`config.mk`:
```
export PLATFORM = ihp-sg13g2
export DESIGN_NAME = regfile_access_ctrl
export DESIGN_NICKNAME = d
export VERILOG_FILES = /design/src/rtl/regfile_access_ctrl.sv
export SDC_FILE = /design/constraint.sdc
export NUM_CORES = 1
export LEC_CHECK = 0
export BUFFER_PORTS_ARGS = -buffer_cell sg13g2_buf_1
export CORE_MARGIN = 30
export CORE_UTILIZATION = 56
export DETAILED_ROUTE_END_ITERATION = 12
export PLACE_DENSITY = 0.82
export SYNTH_ARGS = -nofsm -noshare
export SYNTH_HDL_FRONTEND = slang
export SYNTH_SLANG_ARGS = --single-unit
```
`constraint.sdc`:
```
create_clock -name clk_i -period 2 [get_ports clk_i]
set_input_delay 0.4 -clock clk_i [delete_from_list [all_inputs] [get_ports clk_i]]
set_output_delay 0.4 -clock clk_i [all_outputs]
set_load 0.05 [all_outputs]
```
`src/rtl/regfile_access_ctrl.sv`:
```
// Sequences register-file clear, operand reads and ALU/LSU writebacks as setup/strobe pulse pairs.
// Latency: grant at T, SETUP at T+1, STROBE (ready pulse) at T+2, rd_done_o at T+3.
// Backpressure: one op in flight, 1 op / 3 cycles; reads stall on busy regs, producers hold valid until ready.
//
// Ports:
//   clk_i, rst_i                  clock, async active-high reset
//   rd_*_i / rd_ready_o, rd_done_o operand read request (A/B sources, optional destination reservation)
//   wb_alu_* / wb_lsu_*           writeback requests and commit pulses
//   rf_*_o                        register-file strobes, port enables, addresses, data-source select, clear line
//   busy_o                        per-register pending-write scoreboard (bit 0 is always 0)
//   init_done_o                   clear sequence finished, handshakes allowed
module regfile_access_ctrl #(
  parameter int RstCycles    = 2,
  parameter int AluStarveMax = 3
) (
  input  logic        clk_i,
  input  logic        rst_i,
  input  logic        rd_valid_i,
  output logic        rd_ready_o,
  input  logic [4:0]  rd_raddr_a_i,
  input  logic        rd_use_a_i,
  input  logic [4:0]  rd_raddr_b_i,
  input  logic        rd_use_b_i,
  input  logic        rd_reserve_i,
  input  logic [4:0]  rd_waddr_i,
  output logic        rd_done_o,
  input  logic        wb_alu_valid_i,
  input  logic [4:0]  wb_alu_addr_i,
  output logic        wb_alu_ready_o,
  input  logic        wb_lsu_valid_i,
  input  logic [4:0]  wb_lsu_addr_i,
  output logic        wb_lsu_ready_o,
  output logic        rf_en_r_o,
  output logic        rf_en_w_o,
  output logic        rf_req_ra_o,
  output logic        rf_req_rb_o,
  output logic        rf_req_w_o,
  output logic [4:0]  rf_raddr_a_o,
  output logic [4:0]  rf_raddr_b_o,
  output logic [4:0]  rf_waddr_o,
  output logic        rf_soursel_o,
  output logic        rf_rst_o,
  output logic [31:0] busy_o,
  output logic        init_done_o
);

  typedef enum logic [2:0] {
    INIT,
    IDLE,
    WR_SETUP,
    WR_STROBE,
    RD_SETUP,
    RD_STROBE
  } state_t;

  localparam int InitCntW = $clog2(RstCycles + 2);
  localparam int StarveW  = $clog2(AluStarveMax + 2);

  state_t              state;
  logic [InitCntW-1:0] init_cnt;
  logic [StarveW-1:0]  starve_cnt;
  logic                rd_reserve_q;
  logic [4:0]          rd_waddr_q;

  logic                wr_pending;
  logic                alu_wins;
  logic [4:0]          wr_addr_sel;
  logic                rd_eligible;

  // Grant decision made in IDLE. busy_o[0] is never set, so x0 never stalls.
  always_comb begin
    wr_pending  = wb_alu_valid_i | wb_lsu_valid_i;
    alu_wins    = wb_alu_valid_i &
                  (~wb_lsu_valid_i | (starve_cnt == StarveW'(AluStarveMax)));
    wr_addr_sel = alu_wins ? wb_alu_addr_i : wb_lsu_addr_i;
    rd_eligible = rd_valid_i
                & ~(rd_use_a_i   & busy_o[rd_raddr_a_i])
                & ~(rd_use_b_i   & busy_o[rd_raddr_b_i])
                & ~(rd_reserve_i & busy_o[rd_waddr_i]);
  end

  always_ff @(posedge clk_i or posedge rst_i) begin
    if (rst_i) begin
      state          <= INIT;
      init_cnt       <= '0;
      starve_cnt     <= '0;
      rd_reserve_q   <= 1'b0;
      rd_waddr_q     <= 5'd0;
      rd_ready_o     <= 1'b0;
      rd_done_o      <= 1'b0;
      wb_alu_ready_o <= 1'b0;
      wb_lsu_ready_o <= 1'b0;
      rf_en_r_o      <= 1'b0;
      rf_en_w_o      <= 1'b0;
      rf_req_ra_o    <= 1'b0;
      rf_req_rb_o    <= 1'b0;
      rf_req_w_o     <= 1'b0;
      rf_raddr_a_o   <= 5'd0;
      rf_raddr_b_o   <= 5'd0;
      rf_waddr_o     <= 5'd0;
      rf_soursel_o   <= 1'b0;
      rf_rst_o       <= 1'b1;
      busy_o         <= 32'd0;
      init_done_o    <= 1'b0;
    end else begin
      rd_done_o <= 1'b0;
      case (state)
        INIT: begin
          // The falling edge of rf_rst_o is what clears the register file.
          if (init_cnt == InitCntW'(RstCycles)) begin
            rf_rst_o    <= 1'b0;
            init_done_o <= 1'b1;
            state       <= IDLE;
          end else begin
            init_cnt <= init_cnt + 1'b1;
          end
        end
        IDLE: begin
          if (wr_pending) begin
            state        <= WR_SETUP;
            rf_waddr_o   <= wr_addr_sel;
            rf_soursel_o <= ~alu_wins;
            // x0 still handshakes and pulses en_w, but never writes.
            rf_req_w_o   <= (wr_addr_sel != 5'd0);
            if (alu_wins) begin
              starve_cnt <= '0;
            end else if (wb_alu_valid_i && (starve_cnt != StarveW'(AluStarveMax))) begin
              starve_cnt <= starve_cnt + 1'b1;
            end
          end else if (rd_eligible) begin
            state        <= RD_SETUP;
            rf_raddr_a_o <= rd_raddr_a_i;
            rf_raddr_b_o <= rd_raddr_b_i;
            rf_req_ra_o  <= rd_use_a_i;
            rf_req_rb_o  <= rd_use_b_i;
            rd_reserve_q <= rd_reserve_i;
            rd_waddr_q   <= rd_waddr_i;
          end
        end
        WR_SETUP: begin
          state              <= WR_STROBE;
          rf_en_w_o          <= 1'b1;
          wb_alu_ready_o     <= ~rf_soursel_o;
          wb_lsu_ready_o     <= rf_soursel_o;
          busy_o[rf_waddr_o] <= 1'b0;
        end
        WR_STROBE: begin
          state          <= IDLE;
          rf_en_w_o      <= 1'b0;
          rf_req_w_o     <= 1'b0;
          wb_alu_ready_o <= 1'b0;
          wb_lsu_ready_o <= 1'b0;
        end
        RD_SETUP: begin
          state      <= RD_STROBE;
          rf_en_r_o  <= 1'b1;
          rd_ready_o <= 1'b1;
          if (rd_reserve_q && (rd_waddr_q != 5'd0)) begin
            busy_o[rd_waddr_q] <= 1'b1;
          end
        end
        RD_STROBE: begin
          state       <= IDLE;
          rf_en_r_o   <= 1'b0;
          rd_ready_o  <= 1'b0;
          rf_req_ra_o <= 1'b0;
          rf_req_rb_o <= 1'b0;
          rd_done_o   <= 1'b1;
        end
        default: state <= INIT;
      endcase
    end
  end

endmodule

```
==> impl_table.tex, run 1 <==
\begin{tabular}{lr}
\hline
Metric & Value \\
\hline
\multicolumn{2}{l}{\textbf{Run status}} \\
\quad Outcome & finished with violations \\
\quad Failing checks & max-fanout violations \\
\multicolumn{2}{l}{\textbf{Pwr}} \\
\quad Total power density per cell area & 577 mW/mm² \\
\quad Net switching fraction of the power & 0.298 \\
\quad Power share of the clock group & 0.207 \\
\quad Internal Power & $\sim$3.4 mW \\
\quad Worst ir drop on vdd & 5870 µV \\
\quad Net switching power figure & about 1.5 mW \\
\quad LEAKAGE & between 300 and 400 nW \\
\quad Combinational fraction of design power & 0.265 \\
\quad Total power & 4.90 mW \\
\quad Sequential power share & 0.529 \\
\multicolumn{2}{l}{\textbf{Synthesis}} \\
\quad Mux cell area share after synthesis & 0.181 \\
\quad Syn Inst Count & 394 \\
\quad Number of register bits inferred by synthesis & a little over 70 \\
\quad Library cell with the largest summed area after synthesis & dfrbpq\_1 \\
\quad Net count after synthesis & roughly 430 \\
\quad Compound-cell area share of the yosys netlist & 0.120 \\
\quad Mean cell area of the mapped netlist & 19.3 µm² \\
\quad Unique cell type count in the Yosys netlist & 30 \\
\quad Synthesis Warnings & 1 \\
\quad Share of the yosys chip area belonging to registers & 0.464 \\
\quad Cell types with the largest area share after synthesis & dfrbpq\_1 (46\%), mux4\_1 (11\%), o21ai\_1 (9.5\%), mux2\_1 (5.2\%), buf\_8 (2.8\%) \\
\quad Area share of the largest cell type after synthesis & 0.464 \\
\quad Synthesized-area fraction occupied by xor and xnor cells & 0.00191 \\
\quad Combinational family with the most area after synthesis & multiplexers \\
\quad Cell Area, Synth & around 0.0076 mm² \\
\quad Area share of and/or/nand/nor cells after synthesis & 0.157 \\
\multicolumn{2}{l}{\textbf{Global route}} \\
\quad Overall fraction of global-route tracks in use & 0.0774 \\
\quad Antenna violations before repair & 0 \\
\quad Wire length of the first global-routing pass & 26600 µm \\
\quad Vias in the first global route & $\sim$3.5k \\
\quad Aggregate global routing overflow & 0 \\
\quad Pin count of the biggest net entering global routing & 17 \\
\multicolumn{2}{l}{\textbf{Floorplan}} \\
\quad Taps Inserted & 0 \\
\quad Die boundary width & $\sim$180 µm \\
\quad Chip height & 177 µm \\
\quad Die area & 0.0312 mm² \\
\quad Core area & 0.0132 mm² \\
\quad Initial cell density of the core & 0.578 \\
\quad Number of placement rows & 30 \\
\quad Top-level I/O count & 92 \\
\multicolumn{2}{l}{\textbf{Clocking}} \\
\quad PostCTS Resize Cnt & 0 \\
\quad Clock latency of the later-clocked register in the worst-skew pair & 340 ps \\
\quad CTS Buffer Depth & 2 \\
\quad Clock Pin Slew Worst Setup and Hold Paths & 30 ps \\
\quad TritonCTS buffer count & 17 \\
\quad Clock sink count & slightly above 70 \\
\quad H-tree depth reported by CTS & 4 \\
\quad Count of hold buffers inserted by post-cts repair & 0 \\
\quad CTS tree & done \\
\quad Root Driver & buf\_4 \\
\quad Total setup buffers inserted after CTS & 0 \\
\multicolumn{2}{l}{\textbf{Final layout}} \\
\quad Fraction of layout cells with a size suffix above 1 & 0.0601 \\
\quad Finished Layout Cells & 516 \\
\quad Area Growth Syn to Fin & 11.5\% \\
\quad Commonest cells after routing, fill and taps aside & buf\_1 (125), o21ai\_1 (80), dfrbpq\_1 (72) \\
\quad Area of all sequential standard cells & 0.00353 mm² \\
\quad Antenna Cells & 0 \\
\quad Finished Core Util & 0.644 \\
\quad Most common cell after layout, fill and taps aside & buf\_1 \\
\quad Number of nets in the layout & 543 \\
\quad Multi-input gate area & approximately 0.0035 mm² \\
\quad Fillcell total & 650 \\
\multicolumn{2}{l}{\textbf{Timing}} \\
\quad Number of max-fanout violations in the final report & 1 \\
\quad Hold Fails Final Rpt & 0 \\
\quad Max-slew violation count & 0 \\
\quad Setup clock skew after layout & 9.52 ps \\
\quad Minimum clock period & 1730 ps \\
\quad Maximum clock rate & about 580 MHz \\
\quad RSZ-0062 raised after global routing & false \\
\quad Share of the clock period used by the worst path after layout & 0.863 \\
\quad Max transition margin & 0.847 \\
\quad Setup Viol. Count Final & 0 \\
\quad Least-Margin Pin Slew & between 300 and 400 ps \\
\multicolumn{2}{l}{\textbf{Placed design}} \\
\quad Placer congestion estimate & 0.567 \\
\quad Instance count after placement with tap cells included & 491 \\
\quad Post-detailed-placement half-perimeter wirelength & between 10000 and 15000 µm \\
\quad Count of port buffers added during placement & 91 \\
\multicolumn{2}{l}{\textbf{Route}} \\
\quad Total via count in the routed design & approximately 3.6k \\
\quad Violation count after the first detailed-route iteration & 250 \\
\quad DR WL Metal4 & 817 µm \\
\quad Aggregate routed wire length & 17700 µm \\
\quad Number of detailed-routing iterations run before antenna repair & 4 \\
\quad Uppermost metal layer occupied by signal nets & Metal5 \\
\quad Via density per instance & approximately 7.0 \\
\quad Post-route DRC & 0 \\
\quad WL Metal2 & 9150 µm \\
\quad Number of routed nets with antenna violations & 0 \\
\quad Routed len/inst & between 30 and 40 µm \\
\quad WL Metal3 & between 7000 and 8000 µm \\
\multicolumn{2}{l}{\textbf{Setup path}} \\
\quad Worst setup SP type & primary input \\
\quad Required @ worst endpoint & between 2000 and 2500 ps \\
\quad Category of the most critical setup path & primary input to register \\
\quad Largest fanout of any net on the critical path & 8 \\
\quad Kind of end point of the critical path & register \\
\quad Data arrival time of the critical path & approximately 1900 ps \\
\multicolumn{2}{l}{\textbf{Job}} \\
\quad Max-capacitance violation count & 0 \\
\multicolumn{2}{l}{\textbf{Min path}} \\
\quad Path class of the lowest-slack min-delay path & register to register \\
\hline
\end{tabular}
-- layout make-up --
cell class | instances | area share
Clock inverter | 8 | 0.00513
Clock buffer | 17 | 0.0462
Inverter | 13 | 0.00834
Multi-Input combinational cell | 277 | 0.412
Timing Repair Buffer | 129 | 0.113
Sequential cell | 72 | 0.416
-- cell usage after synthesis --
| cell | count |
|---|---|
| or4_1 | 2 |
| nor3_1 | 9 |
| mux4_1 | 22 |
| inv_1 | 13 |
| buf_8 | 9 |
| and2_1 | 8 |
| mux2_2 | 7 |
| or3_2 | 1 |
| nand2_1 | 24 |
| nand4_1 | 11 |
| a21oi_1 | 11 |
| nor2_1 | 7 |
| xnor2_1 | 1 |
| buf_16 | 3 |
| or3_1 | 5 |
| nor2b_2 | 1 |
| nor4_1 | 3 |
| buf_4 | 3 |
| o21ai_1 | 80 |
| buf_1 | 17 |
| dfrbpq_1 | 72 |
| a21oi_2 | 1 |
| nand2b_1 | 16 |
| or2_1 | 5 |
| nand3b_1 | 9 |
| a22oi_1 | 2 |
| a21o_1 | 4 |
| nand3_1 | 13 |
| nor2b_1 | 13 |
| mux2_1 | 22 |
-- flip-flops by register name, summed over array words and instances (netlist names) --
signal,flops
busy_o,32
rd_waddr_q,5
rf_raddr_a_o,5
rf_raddr_b_o,5
rf_waddr_o,5
starve_cnt,3
state,3
init_cnt,2
init_done_o,1
rd_done_o,1
rd_reserve_q,1
rf_en_r_o,1
rf_en_w_o,1
rf_req_ra_o,1
rf_req_rb_o,1
rf_req_w_o,1
rf_rst_o,1
rf_soursel_o,1
wb_alu_ready_o,1
wb_lsu_ready_o,1
-- worst max-delay path, stage by stage --
cell and delay [ps]:
buf_1 210, mux4_1 300, mux4_1 210, mux2_1 120, a22oi_1 110, nand4_1 200, buf_1 220, mux2_1 170
-- final timing paths --
check	slack, ps	depth (start not counted)	from	to
worst min register to register	280	1	starve_cnt[2]$_DFFE_PP0P_	starve_cnt[2]$_DFFE_PP0P_
min in group asynchronous	500	3	rst_i	rf_waddr_o[2]$_DFFE_PP0P_
worst max register to register	390	7	busy_o[31]$_DFFE_PP0P_	rf_raddr_b_o[2]$_DFFE_PP0P_
max in group asynchronous	1130	4	rst_i	busy_o[18]$_DFFE_PP0P_
worst min-delay path	280	1	starve_cnt[2]$_DFFE_PP0P_	starve_cnt[2]$_DFFE_PP0P_
worst max-delay path	270	8	rd_raddr_b_i[2]	rf_raddr_b_o[2]$_DFFE_PP0P_
-- logic make-up after synthesis --
logic type / Yosys count
compound gates: 98
buf+inv: 45
xor+xnor: 1
simple gates: 127
flops: 72
mux: 51
-- metrics by stage --
stage / setup TNS [ps] / hold slack (ps) / area, µm² / worst slack, ps
after floorplan: 0 / 258 / 7610 / 138
after global placement: 0 / 268 / 8050 / 33.1
after detailed placement: -258 / 272 / 8050 / -37.0
after CTS: 0 / 267 / 8490 / 300
after global routing: 0 / 250 / 8490 / 214
final: 0 / 277 / 8490 / 274
-- power by group through the flow --
stage	combinational [mW]	sequential, mW	clock, mW
final	1.30	2.59	1.01
after global routing	1.40	2.63	1.09
after CTS	1.31	2.59	1.03
after detailed placement	1.31	2.61	0
after global placement	1.28	2.60	0
after floorplan	0.753	2.88	0
-- routing by layer --
metal   up-vias  global-route usage
Metal5        -                   0
Metal4        9             0.00129
Metal3      162               0.117
Metal2     1708               0.200
Metal1     1755                   -
No activity file was read; power rests on OpenSTA's default activity.
==> run 2: changes to the inputs <==
--- a/config.mk
+++ b/config.mk
@@ -6,7 +6,6 @@
 export NUM_CORES = 1
 export LEC_CHECK = 0
 export BUFFER_PORTS_ARGS = -buffer_cell sg13g2_buf_1
-export CORE_MARGIN = 30
 export CORE_UTILIZATION = 56
 export DETAILED_ROUTE_END_ITERATION = 12
 export PLACE_DENSITY = 0.82
==> impl_table.tex, run 2 (synthesis gave the netlist of run 1 again) <==
\begin{tabular}{lr}
\hline
Metric & Value \\
\hline
\multicolumn{2}{l}{\textbf{Run status}} \\
\quad Outcome & finished with violations \\
\quad Failing checks & max-fanout violations \\
\multicolumn{2}{l}{\textbf{Setup path}} \\
\quad Data arrival time of the critical path & 1890 ps (-50 ps) \\
\quad Worst setup SP type & primary input \\
\quad Required @ worst endpoint & 2220 ps (about the same) \\
\quad Start point of the critical path & rd\_raddr\_b\_i[1] \\
\quad Number of cells on the worst reg-to-reg path & 7 (unchanged) \\
\quad Worst flop-to-flop path endpoint & busy\_o[22]\$\_DFFE\_PP0P\_ \\
\quad Worst r2r src & state[2]\$\_DFFE\_PP0P\_ \\
\quad Category of the most critical setup path & primary input to register \\
\quad Largest fanout of any net on the critical path & 8 (unchanged) \\
\quad Kind of end point of the critical path & register \\
\quad Setup slack, reg-to-reg & 340 ps (-50 ps) \\
\multicolumn{2}{l}{\textbf{Route}} \\
\quad Number of routed nets with antenna violations & 0 (unchanged) \\
\quad Aggregate routed wire length & 16300 µm (-7.8\%) \\
\quad Number of detailed-routing iterations run before antenna repair & 4 (unchanged) \\
\quad Via density per instance & 6.92 (-1.7\%) \\
\quad Violation count after the first detailed-route iteration & 284 (+14\%) \\
\quad Routed len/inst & 31.9 µm (-7.0\%) \\
\quad Post-route DRC & 0 (unchanged) \\
\quad Total via count in the routed design & 3545 (-2.4\%) \\
\multicolumn{2}{l}{\textbf{Final layout}} \\
\quad Flip-flop count of the largest register after layout & 32 (unchanged) \\
\quad Number of nets in the layout & 539 (-0.74\%) \\
\quad Finished Core Util & 0.643 (-0.00110) \\
\quad Most common cell after layout, fill and taps aside & buf\_1 \\
\quad Area of all sequential standard cells & 0.00353 mm² (unchanged) \\
\quad Area Growth Syn to Fin & 11.3\% \\
\quad Antenna Cells & 0 (unchanged) \\
\quad Fraction of layout cells with a size suffix above 1 & 0.0605 (+0.000469) \\
\quad Commonest cells after routing, fill and taps aside & buf\_1 (121), o21ai\_1 (80), dfrbpq\_1 (72) \\
\quad Design area & 0.00847 mm² (-0.17\%) \\
\quad Most flop-heavy register & busy\_o \\
\quad Fillcell total & 644 (-0.92\%) \\
\quad Multi-input gate area & 0.00350 mm² (unchanged) \\
\multicolumn{2}{l}{\textbf{Timing}} \\
\quad RSZ-0062 raised after global routing & false \\
\quad Maximum clock rate & 602 MHz (+3.8\%) \\
\quad Max-slew violation count & 0 (unchanged) \\
\quad Setup\_tns & 0 ps (unchanged) \\
\quad Number of max-fanout violations in the final report & 1 (unchanged) \\
\quad Share of the clock period used by the worst path after layout & 0.831 (-0.0319) \\
\quad Setup clock skew after layout & 2.77 ps (-6.75 ps) \\
\quad Hold Fails Final Rpt & 0 (unchanged) \\
\quad Max transition margin & 0.834 (-0.0126) \\
\quad Minimum clock period & 1660 ps (-63.7 ps) \\
\quad Setup Viol. Count Final & 0 (unchanged) \\
\quad Least-Margin Pin Slew & 416 ps (+31.7 ps) \\
\multicolumn{2}{l}{\textbf{Min path}} \\
\quad Cell depth of the worst hold path & 3 (+2) \\
\quad Path class of the lowest-slack min-delay path & primary input to register \\
\quad Hold Path Origin & wb\_alu\_addr\_i[4] \\
\quad Endpoint, Worst Hold & rf\_waddr\_o[4]\$\_DFFE\_PP0P\_ \\
\multicolumn{2}{l}{\textbf{Global route}} \\
\quad Vias in the first global route & 3473 (-1.8\%) \\
\quad Antenna violations before repair & 0 (unchanged) \\
\quad Aggregate global routing overflow & 0 (unchanged) \\
\quad Pin count of the biggest net entering global routing & 17 (unchanged) \\
\quad Wire length of the first global-routing pass & 25600 µm (-3.7\%) \\
\quad Overall fraction of global-route tracks in use & 0.0999 (+0.0225) \\
\multicolumn{2}{l}{\textbf{Clocking}} \\
\quad Count of hold buffers inserted by post-cts repair & 0 (unchanged) \\
\quad PostCTS Resize Cnt & 0 (unchanged) \\
\quad H-tree depth reported by CTS & 4 (unchanged) \\
\quad Total setup buffers inserted after CTS & 0 (unchanged) \\
\quad Root Driver & buf\_4 \\
\quad CTS tree & done \\
\quad Clock latency of the later-clocked register in the worst-skew pair & 340 ps (about the same) \\
\quad Clock Pin Slew Worst Setup and Hold Paths & 30 ps (about the same) \\
\quad Clock sink count & 72 (unchanged) \\
\quad TritonCTS buffer count & 17 (unchanged) \\
\quad CTS Buffer Depth & 2 (unchanged) \\
\multicolumn{2}{l}{\textbf{Floorplan}} \\
\quad Die area & 0.0230 mm² (-26\%) \\
\quad Taps Inserted & 0 (unchanged) \\
\quad Number of placement rows & 30 (unchanged) \\
\quad Core area & 0.0132 mm² (unchanged) \\
\quad Die boundary width & 152 µm (-14\%) \\
\quad Top-level I/O count & 92 (unchanged) \\
\quad Chip height & 152 µm (-14\%) \\
\quad Initial cell density of the core & 0.578 (unchanged) \\
\multicolumn{2}{l}{\textbf{Pwr}} \\
\quad Net switching power figure & 1.45 mW (-1.0\%) \\
\quad Net switching fraction of the power & 0.296 (-0.00212) \\
\quad Combinational fraction of design power & 0.263 (-0.002) \\
\quad Total power density per cell area & 577 mW/mm² (-0.16\%) \\
\quad Worst ir drop on vdd & 7660 µV (+30\%) \\
\quad Internal Power & 3.44 mW (about the same) \\
\quad Power share of the clock group & 0.207 (about the same) \\
\quad LEAKAGE & 343 nW (+0.46\%) \\
\quad Sequential power share & 0.529 (about the same) \\
\multicolumn{2}{l}{\textbf{Placed design}} \\
\quad Post-detailed-placement half-perimeter wirelength & 13000 µm (-9.3\%) \\
\quad Count of port buffers added during placement & 91 (unchanged) \\
\quad Placer congestion estimate & 0.545 (-3.8\%) \\
\quad Post-place instance area & 0.00804 mm² (-0.18\%) \\
\multicolumn{2}{l}{\textbf{Job}} \\
\quad Max-capacitance violation count & 0 (unchanged) \\
\hline
\end{tabular}
==> run 2: changes by cell type in the layout (fill, tap and decap cells not counted), sizes merged <==
cell  previous run  this run
buf            146       142
==> run 2: worst max-delay path, cell delays in order <==
cell     delay (ps)
buf_1           180
buf_1           170
mux4_1          170
nand2_1          50
nand3_1          90
mux2_1          140
a22oi_1         100
nand4_1         190
buf_1           220
mux2_1          170
==> run 2: worst max-delay path by stage <==
| stage | to | slack [ps] | cells after the start |
|---|---|---|---|
| after floorplan | busy_o[0]$_DFFE_PP0P_ | 140 | 1 |
| after global placement | rd_waddr_q[1]$_DFFE_PP0P_ | 70 | 10 |
| after detailed placement | rd_waddr_q[1]$_DFFE_PP0P_ | -10 | 10 |
| after CTS | rf_raddr_b_o[2]$_DFFE_PP0P_ | 350 | 10 |
| after global routing | busy_o[10]$_DFFE_PP0P_ | 180 | 7 |
| final | rf_raddr_b_o[2]$_DFFE_PP0P_ | 340 | 10 |
==> run 2: power groups by stage <==
stage | sequential, mW | clock (mW) | combinational [mW]
5_1_grt | 2.62 | 1.09 | 1.39
3_3_place_gp | 2.59 | 0 | 1.26
2_1_floorplan | 2.88 | 0 | 0.753
4_1_cts | 2.59 | 1.02 | 1.29
6_report | 2.59 | 1.01 | 1.29
3_5_place_dp | 2.60 | 0 | 1.29
==> run 2: cell type report <==
| type | instances | share of cell area |
|---|---|---|
| clock buffers | 17 | 0.0463 |
| clock inverters | 8 | 0.00514 |
| inverters | 13 | 0.00835 |
| multi-input cells | 277 | 0.413 |
| flip-flops and latches | 72 | 0.416 |
| repair buffers | 125 | 0.111 |
==> run 2: stage by stage <==
step	hold WS (ps)	setup WS (ps)	cells	total power, mW
finish	278	338	512	4.89
global route	257	183	512	5.10
CTS	267	350	512	4.90
detailed placement	275	-10.7	487	3.89
global placement	267	69.1	487	3.85
floorplan	258	138	394	3.63
==> run 2: per-layer routing <==
layer	wire length, µm	up-vias	track usage	share of wire
Metal5	20	-	0.000304	0.0012
Metal4	1070	4	0.00375	0.066
Metal3	6850	170	0.146	0.42
Metal2	8390	1623	0.265	0.51
Metal1	-	1748	-	-
==> run 3: changes to the inputs <==
--- a/config.mk
+++ b/config.mk
@@ -5,10 +5,11 @@
 export SDC_FILE = /design/constraint.sdc
 export NUM_CORES = 1
 export LEC_CHECK = 0
+export ABC_AREA = 1
 export BUFFER_PORTS_ARGS = -buffer_cell sg13g2_buf_1
-export CORE_UTILIZATION = 56
+export CORE_UTILIZATION = 51
 export DETAILED_ROUTE_END_ITERATION = 12
-export PLACE_DENSITY = 0.82
+export PLACE_DENSITY = 0.78
 export SYNTH_ARGS = -nofsm -noshare
 export SYNTH_HDL_FRONTEND = slang
 export SYNTH_SLANG_ARGS = --single-unit
==> constraint.sdc (replaced) <==
create_clock -name clk_i -period 1.5 [get_ports clk_i]
set_input_delay 0.3 -clock clk_i [delete_from_list [all_inputs] [get_ports clk_i]]
set_output_delay 0.3 -clock clk_i [all_outputs]
set_load 0.05 [all_outputs]
==> impl_table.tex, run 3 <==
\begin{tabular}{lr}
\hline
Metric & Value \\
\hline
\multicolumn{2}{l}{\textbf{Run status}} \\
\quad Outcome & finished with violations \\
\quad Failing checks & max-fanout violations \\
\multicolumn{2}{l}{\textbf{Synthesis}} \\
\quad Mean cell area of the mapped netlist & 14.0 µm² (-27\%) \\
\quad Synth Flop Type & dfrbpq\_1 \\
\quad Area share of the largest cell type after synthesis & 0.439 (-0.0250) \\
\quad Commonest cells in the synthesized netlist & nand2\_1 (114), o21ai\_1 (100), nand3\_1 (86) \\
\quad Synthesis Warnings & 1 (unchanged) \\
\quad Cell types with the largest area share after synthesis & dfrbpq\_1 (44\%), o21ai\_1 (11\%), nand2\_1 (10\%), nand3\_1 (9.7\%), inv\_1 (4.0\%) \\
\quad Cell Area, Synth & 0.00804 mm² (+5.7\%) \\
\quad Syn Inst Count & 573 (+45\%) \\
\quad Share of the yosys chip area belonging to registers & 0.439 (-0.0250) \\
\quad Most repeated cell in the gate-level netlist after synthesis & nand2\_1 \\
\quad Net count after synthesis & 606 (+42\%) \\
\quad Library cell with the largest summed area after synthesis & dfrbpq\_1 \\
\quad Number of register bits inferred by synthesis & 72 (unchanged) \\
\quad Unique cell type count in the Yosys netlist & 30 (unchanged) \\
\multicolumn{2}{l}{\textbf{Floorplan}} \\
\quad Taps Inserted & 0 (unchanged) \\
\quad Die area & 0.0258 mm² (+12\%) \\
\quad Die boundary width & 161 µm (+5.9\%) \\
\quad Chip height & 161 µm (+5.9\%) \\
\quad Top-level I/O count & 92 (unchanged) \\
\quad Initial cell density of the core & 0.531 (-0.0469) \\
\quad Core area & 0.0152 mm² (+15\%) \\
\quad Number of placement rows & 32 (+6.7\%) \\
\multicolumn{2}{l}{\textbf{Timing}} \\
\quad Smallest hold slack & 173 ps (-105 ps) \\
\quad Setup Viol. Count Final & 0 (unchanged) \\
\quad Max-slew violation count & 0 (unchanged) \\
\quad Max transition margin & 0.842 (+0.00752) \\
\quad Worst setup margin & 102 ps (-235 ps) \\
\quad Hold Fails Final Rpt & 0 (unchanged) \\
\quad Setup\_tns & 0 ps (unchanged) \\
\quad Minimum clock period & between 1000 and 1500 ps \\
\quad Number of max-fanout violations in the final report & 1 (unchanged) \\
\quad Share of the clock period used by the worst path after layout & 0.932 \\
\quad Maximum clock rate & 715 MHz \\
\quad Setup clock skew after layout & 4.00 ps (+1.23 ps) \\
\quad Least-Margin Pin Slew & 397 ps (-18.8 ps) \\
\multicolumn{2}{l}{\textbf{Clocking}} \\
\quad Root Driver & buf\_4 \\
\quad CTS tree & done \\
\quad TritonCTS buffer count & 17 (unchanged) \\
\quad CTS Buffer Depth & 2 (unchanged) \\
\quad H-tree depth reported by CTS & 4 (unchanged) \\
\quad Clock sink count & 72 (unchanged) \\
\quad Clock Pin Slew Worst Setup and Hold Paths & 30 ps (about the same) \\
\quad Clock latency of the later-clocked register in the worst-skew pair & 330 ps (about the same) \\
\multicolumn{2}{l}{\textbf{Final layout}} \\
\quad Fraction of layout cells with a size suffix above 1 & 0.116 (+0.0554) \\
\quad Number of nets in the layout & 769 (+43\%) \\
\quad Most common cell after layout, fill and taps aside & buf\_1 \\
\quad Flip-flop count of the largest register after layout & 32 (unchanged) \\
\quad Most flop-heavy register & busy\_o \\
\quad Area of all sequential standard cells & 0.00353 mm² (+0.15\%) \\
\quad Multi-input gate area & 0.00362 mm² (+3.5\%) \\
\quad Commonest cells after routing, fill and taps aside & buf\_1 (147), nand2\_1 (113), o21ai\_1 (100) \\
\quad Area Growth Syn to Fin & 17.8\% \\
\quad Antenna Cells & 0 (unchanged) \\
\quad Design area & 0.00947 mm² (+12\%) \\
\quad Finished Core Util & 0.625 (-0.0183) \\
\quad Fillcell total & 818 (+27\%) \\
\quad Finished Layout Cells & 742 (+45\%) \\
\multicolumn{2}{l}{\textbf{Placed design}} \\
\quad Post-detailed-placement half-perimeter wirelength & 15800 µm (+21\%) \\
\quad Post-place instance area & 0.00898 mm² (+12\%) \\
\quad Count of port buffers added during placement & 91 (unchanged) \\
\quad Instance count after placement with tap cells included & 713 (+46\%) \\
\quad Worst setup slack before clock tree synthesis & -169 ps (-158 ps) \\
\quad Placer congestion estimate & 0.534 (-2.0\%) \\
\multicolumn{2}{l}{\textbf{Global route}} \\
\quad Wire length of the first global-routing pass & 30500 µm (+19\%) \\
\quad Vias in the first global route & 4483 (+29\%) \\
\quad Pin count of the biggest net entering global routing & 17 (unchanged) \\
\quad Overall fraction of global-route tracks in use & 0.104 (+0.00390) \\
\quad Antenna violations before repair & 0 (unchanged) \\
\quad Aggregate global routing overflow & 0 (unchanged) \\
\multicolumn{2}{l}{\textbf{Route}} \\
\quad Routed len/inst & 26.4 µm (-17\%) \\
\quad Via density per instance & 6.24 (-9.8\%) \\
\quad Number of routed nets with antenna violations & 0 (unchanged) \\
\quad Total via count in the routed design & 4633 (+31\%) \\
\quad Aggregate routed wire length & 19600 µm (+20\%) \\
\quad Post-route DRC & 0 (unchanged) \\
\quad Violation count after the first detailed-route iteration & 385 (+36\%) \\
\quad Number of detailed-routing iterations run before antenna repair & 4 (unchanged) \\
\multicolumn{2}{l}{\textbf{Pwr}} \\
\quad Net switching fraction of the power & 0.325 (+0.0292) \\
\quad Internal Power & 4.71 mW (+37\%) \\
\quad Total power & 6.98 mW (+43\%) \\
\quad Sequential power share & 0.512 (-0.017) \\
\quad Net switching power figure & 2.27 mW (+57\%) \\
\quad Combinational fraction of design power & 0.296 (+0.033) \\
\quad Worst ir drop on vdd & 10100 µV (+32\%) \\
\quad Power share of the clock group & 0.192 (-0.015) \\
\quad Total power density per cell area & 736 mW/mm² (+28\%) \\
\quad LEAKAGE & 406 nW (+18\%) \\
\multicolumn{2}{l}{\textbf{Job}} \\
\quad Max-capacitance violation count & 0 (unchanged) \\
\multicolumn{2}{l}{\textbf{Setup path}} \\
\quad Required @ worst endpoint & 1700 ps (-520 ps) \\
\quad Data arrival time of the critical path & 1600 ps (-290 ps) \\
\quad Worst setup SP type & register \\
\quad Category of the most critical setup path & register to register \\
\quad Kind of end point of the critical path & register \\
\quad Largest fanout of any net on the critical path & 7 (-1) \\
\multicolumn{2}{l}{\textbf{Min path}} \\
\quad Path class of the lowest-slack min-delay path & primary input to register \\
\hline
\end{tabular}
## run 3: cell types whose count changed in the layout (fill, tap and decap cells not counted), moves of 22 or more
cell,change
nand2_1,+89
nand3_1,+73
inv_1,+42
buf_1,+26
mux4_1,-22
## run 3: final cells by class
cell class	count	area share
multi-input combinational	408	0.382
sequential	72	0.373
timing repair buffer	170	0.153
inverter	67	0.0456
clock buffer	17	0.0414
clock inverter	8	0.00460
## run 3: logic make-up (layout without fill, tap and decap cells)
| logic type | Yosys count | count (layout) | share of synthesized area |
|---|---|---|---|
| flops | 72 | 72 | 0.439 |
| xor+xnor | 1 | 1 | 0.00180 |
| simple gates | 278 | 278 | 0.296 |
| mux | 2 | 2 | 0.00451 |
| buf+inv | 93 | 262 | 0.113 |
| compound gates | 127 | 127 | 0.147 |
## run 3: path summary, 6_finish.rpt
check / endpoint / slack [ps] / startpoint / cells after the start
max: rf_raddr_b_o[1]$_DFFE_PP0P_ / 100 / busy_o[12]$_DFFE_PP0P_ / 13
min: rf_req_ra_o$_DFFE_PP0P_ / 170 / rd_use_a_i / 3
max reg2reg: rf_raddr_b_o[1]$_DFFE_PP0P_ / 100 / busy_o[12]$_DFFE_PP0P_ / 13
min reg2reg: starve_cnt[2]$_DFFE_PP0P_ / 270 / starve_cnt[2]$_DFFE_PP0P_ / 2
max in group asynchronous: busy_o[0]$_DFFE_PP0P_ / 760 / rst_i / 4
min in group asynchronous: state[1]$_DFFE_PP0P_ / 250 / rst_i / 2
## run 3: critical path: stages (launching register included)
cell      delay [ps]
dfrbpq_1         250
nand2_1           70
nand3_1          100
nand3_1           60
nand2_1           70
nand2_1           40
nand3_1           90
nand3_1           80
nand2_2           70
nor2_2            80
nand2_2           60
buf_4            110
buf_1             90
o21ai_1           90
## run 3: power by group through the flow
stage          Combinational, mW  Clock (mW)  Sequential (mW)
2_1_floorplan               1.01           0             4.03
3_3_place_gp                1.95           0             3.58
3_5_place_dp                2.01           0             3.59
4_1_cts                     2.02        1.36             3.57
5_1_grt                     2.23        1.45             3.62
6_report                    2.07        1.34             3.57
## run 3: layer usage
metal   GRT usage  wire [µm]  share of wire
Metal2      0.262       9320           0.48
Metal3      0.158       8420           0.43
Metal4    0.00824       1820          0.093
Metal5          0         32         0.0016
## run 3: timing repair
item,CTS,global route
resized for setup,0,11
endpoints found under the setup margin,0,32
setup buffers,0,4
hold buffers,0,0
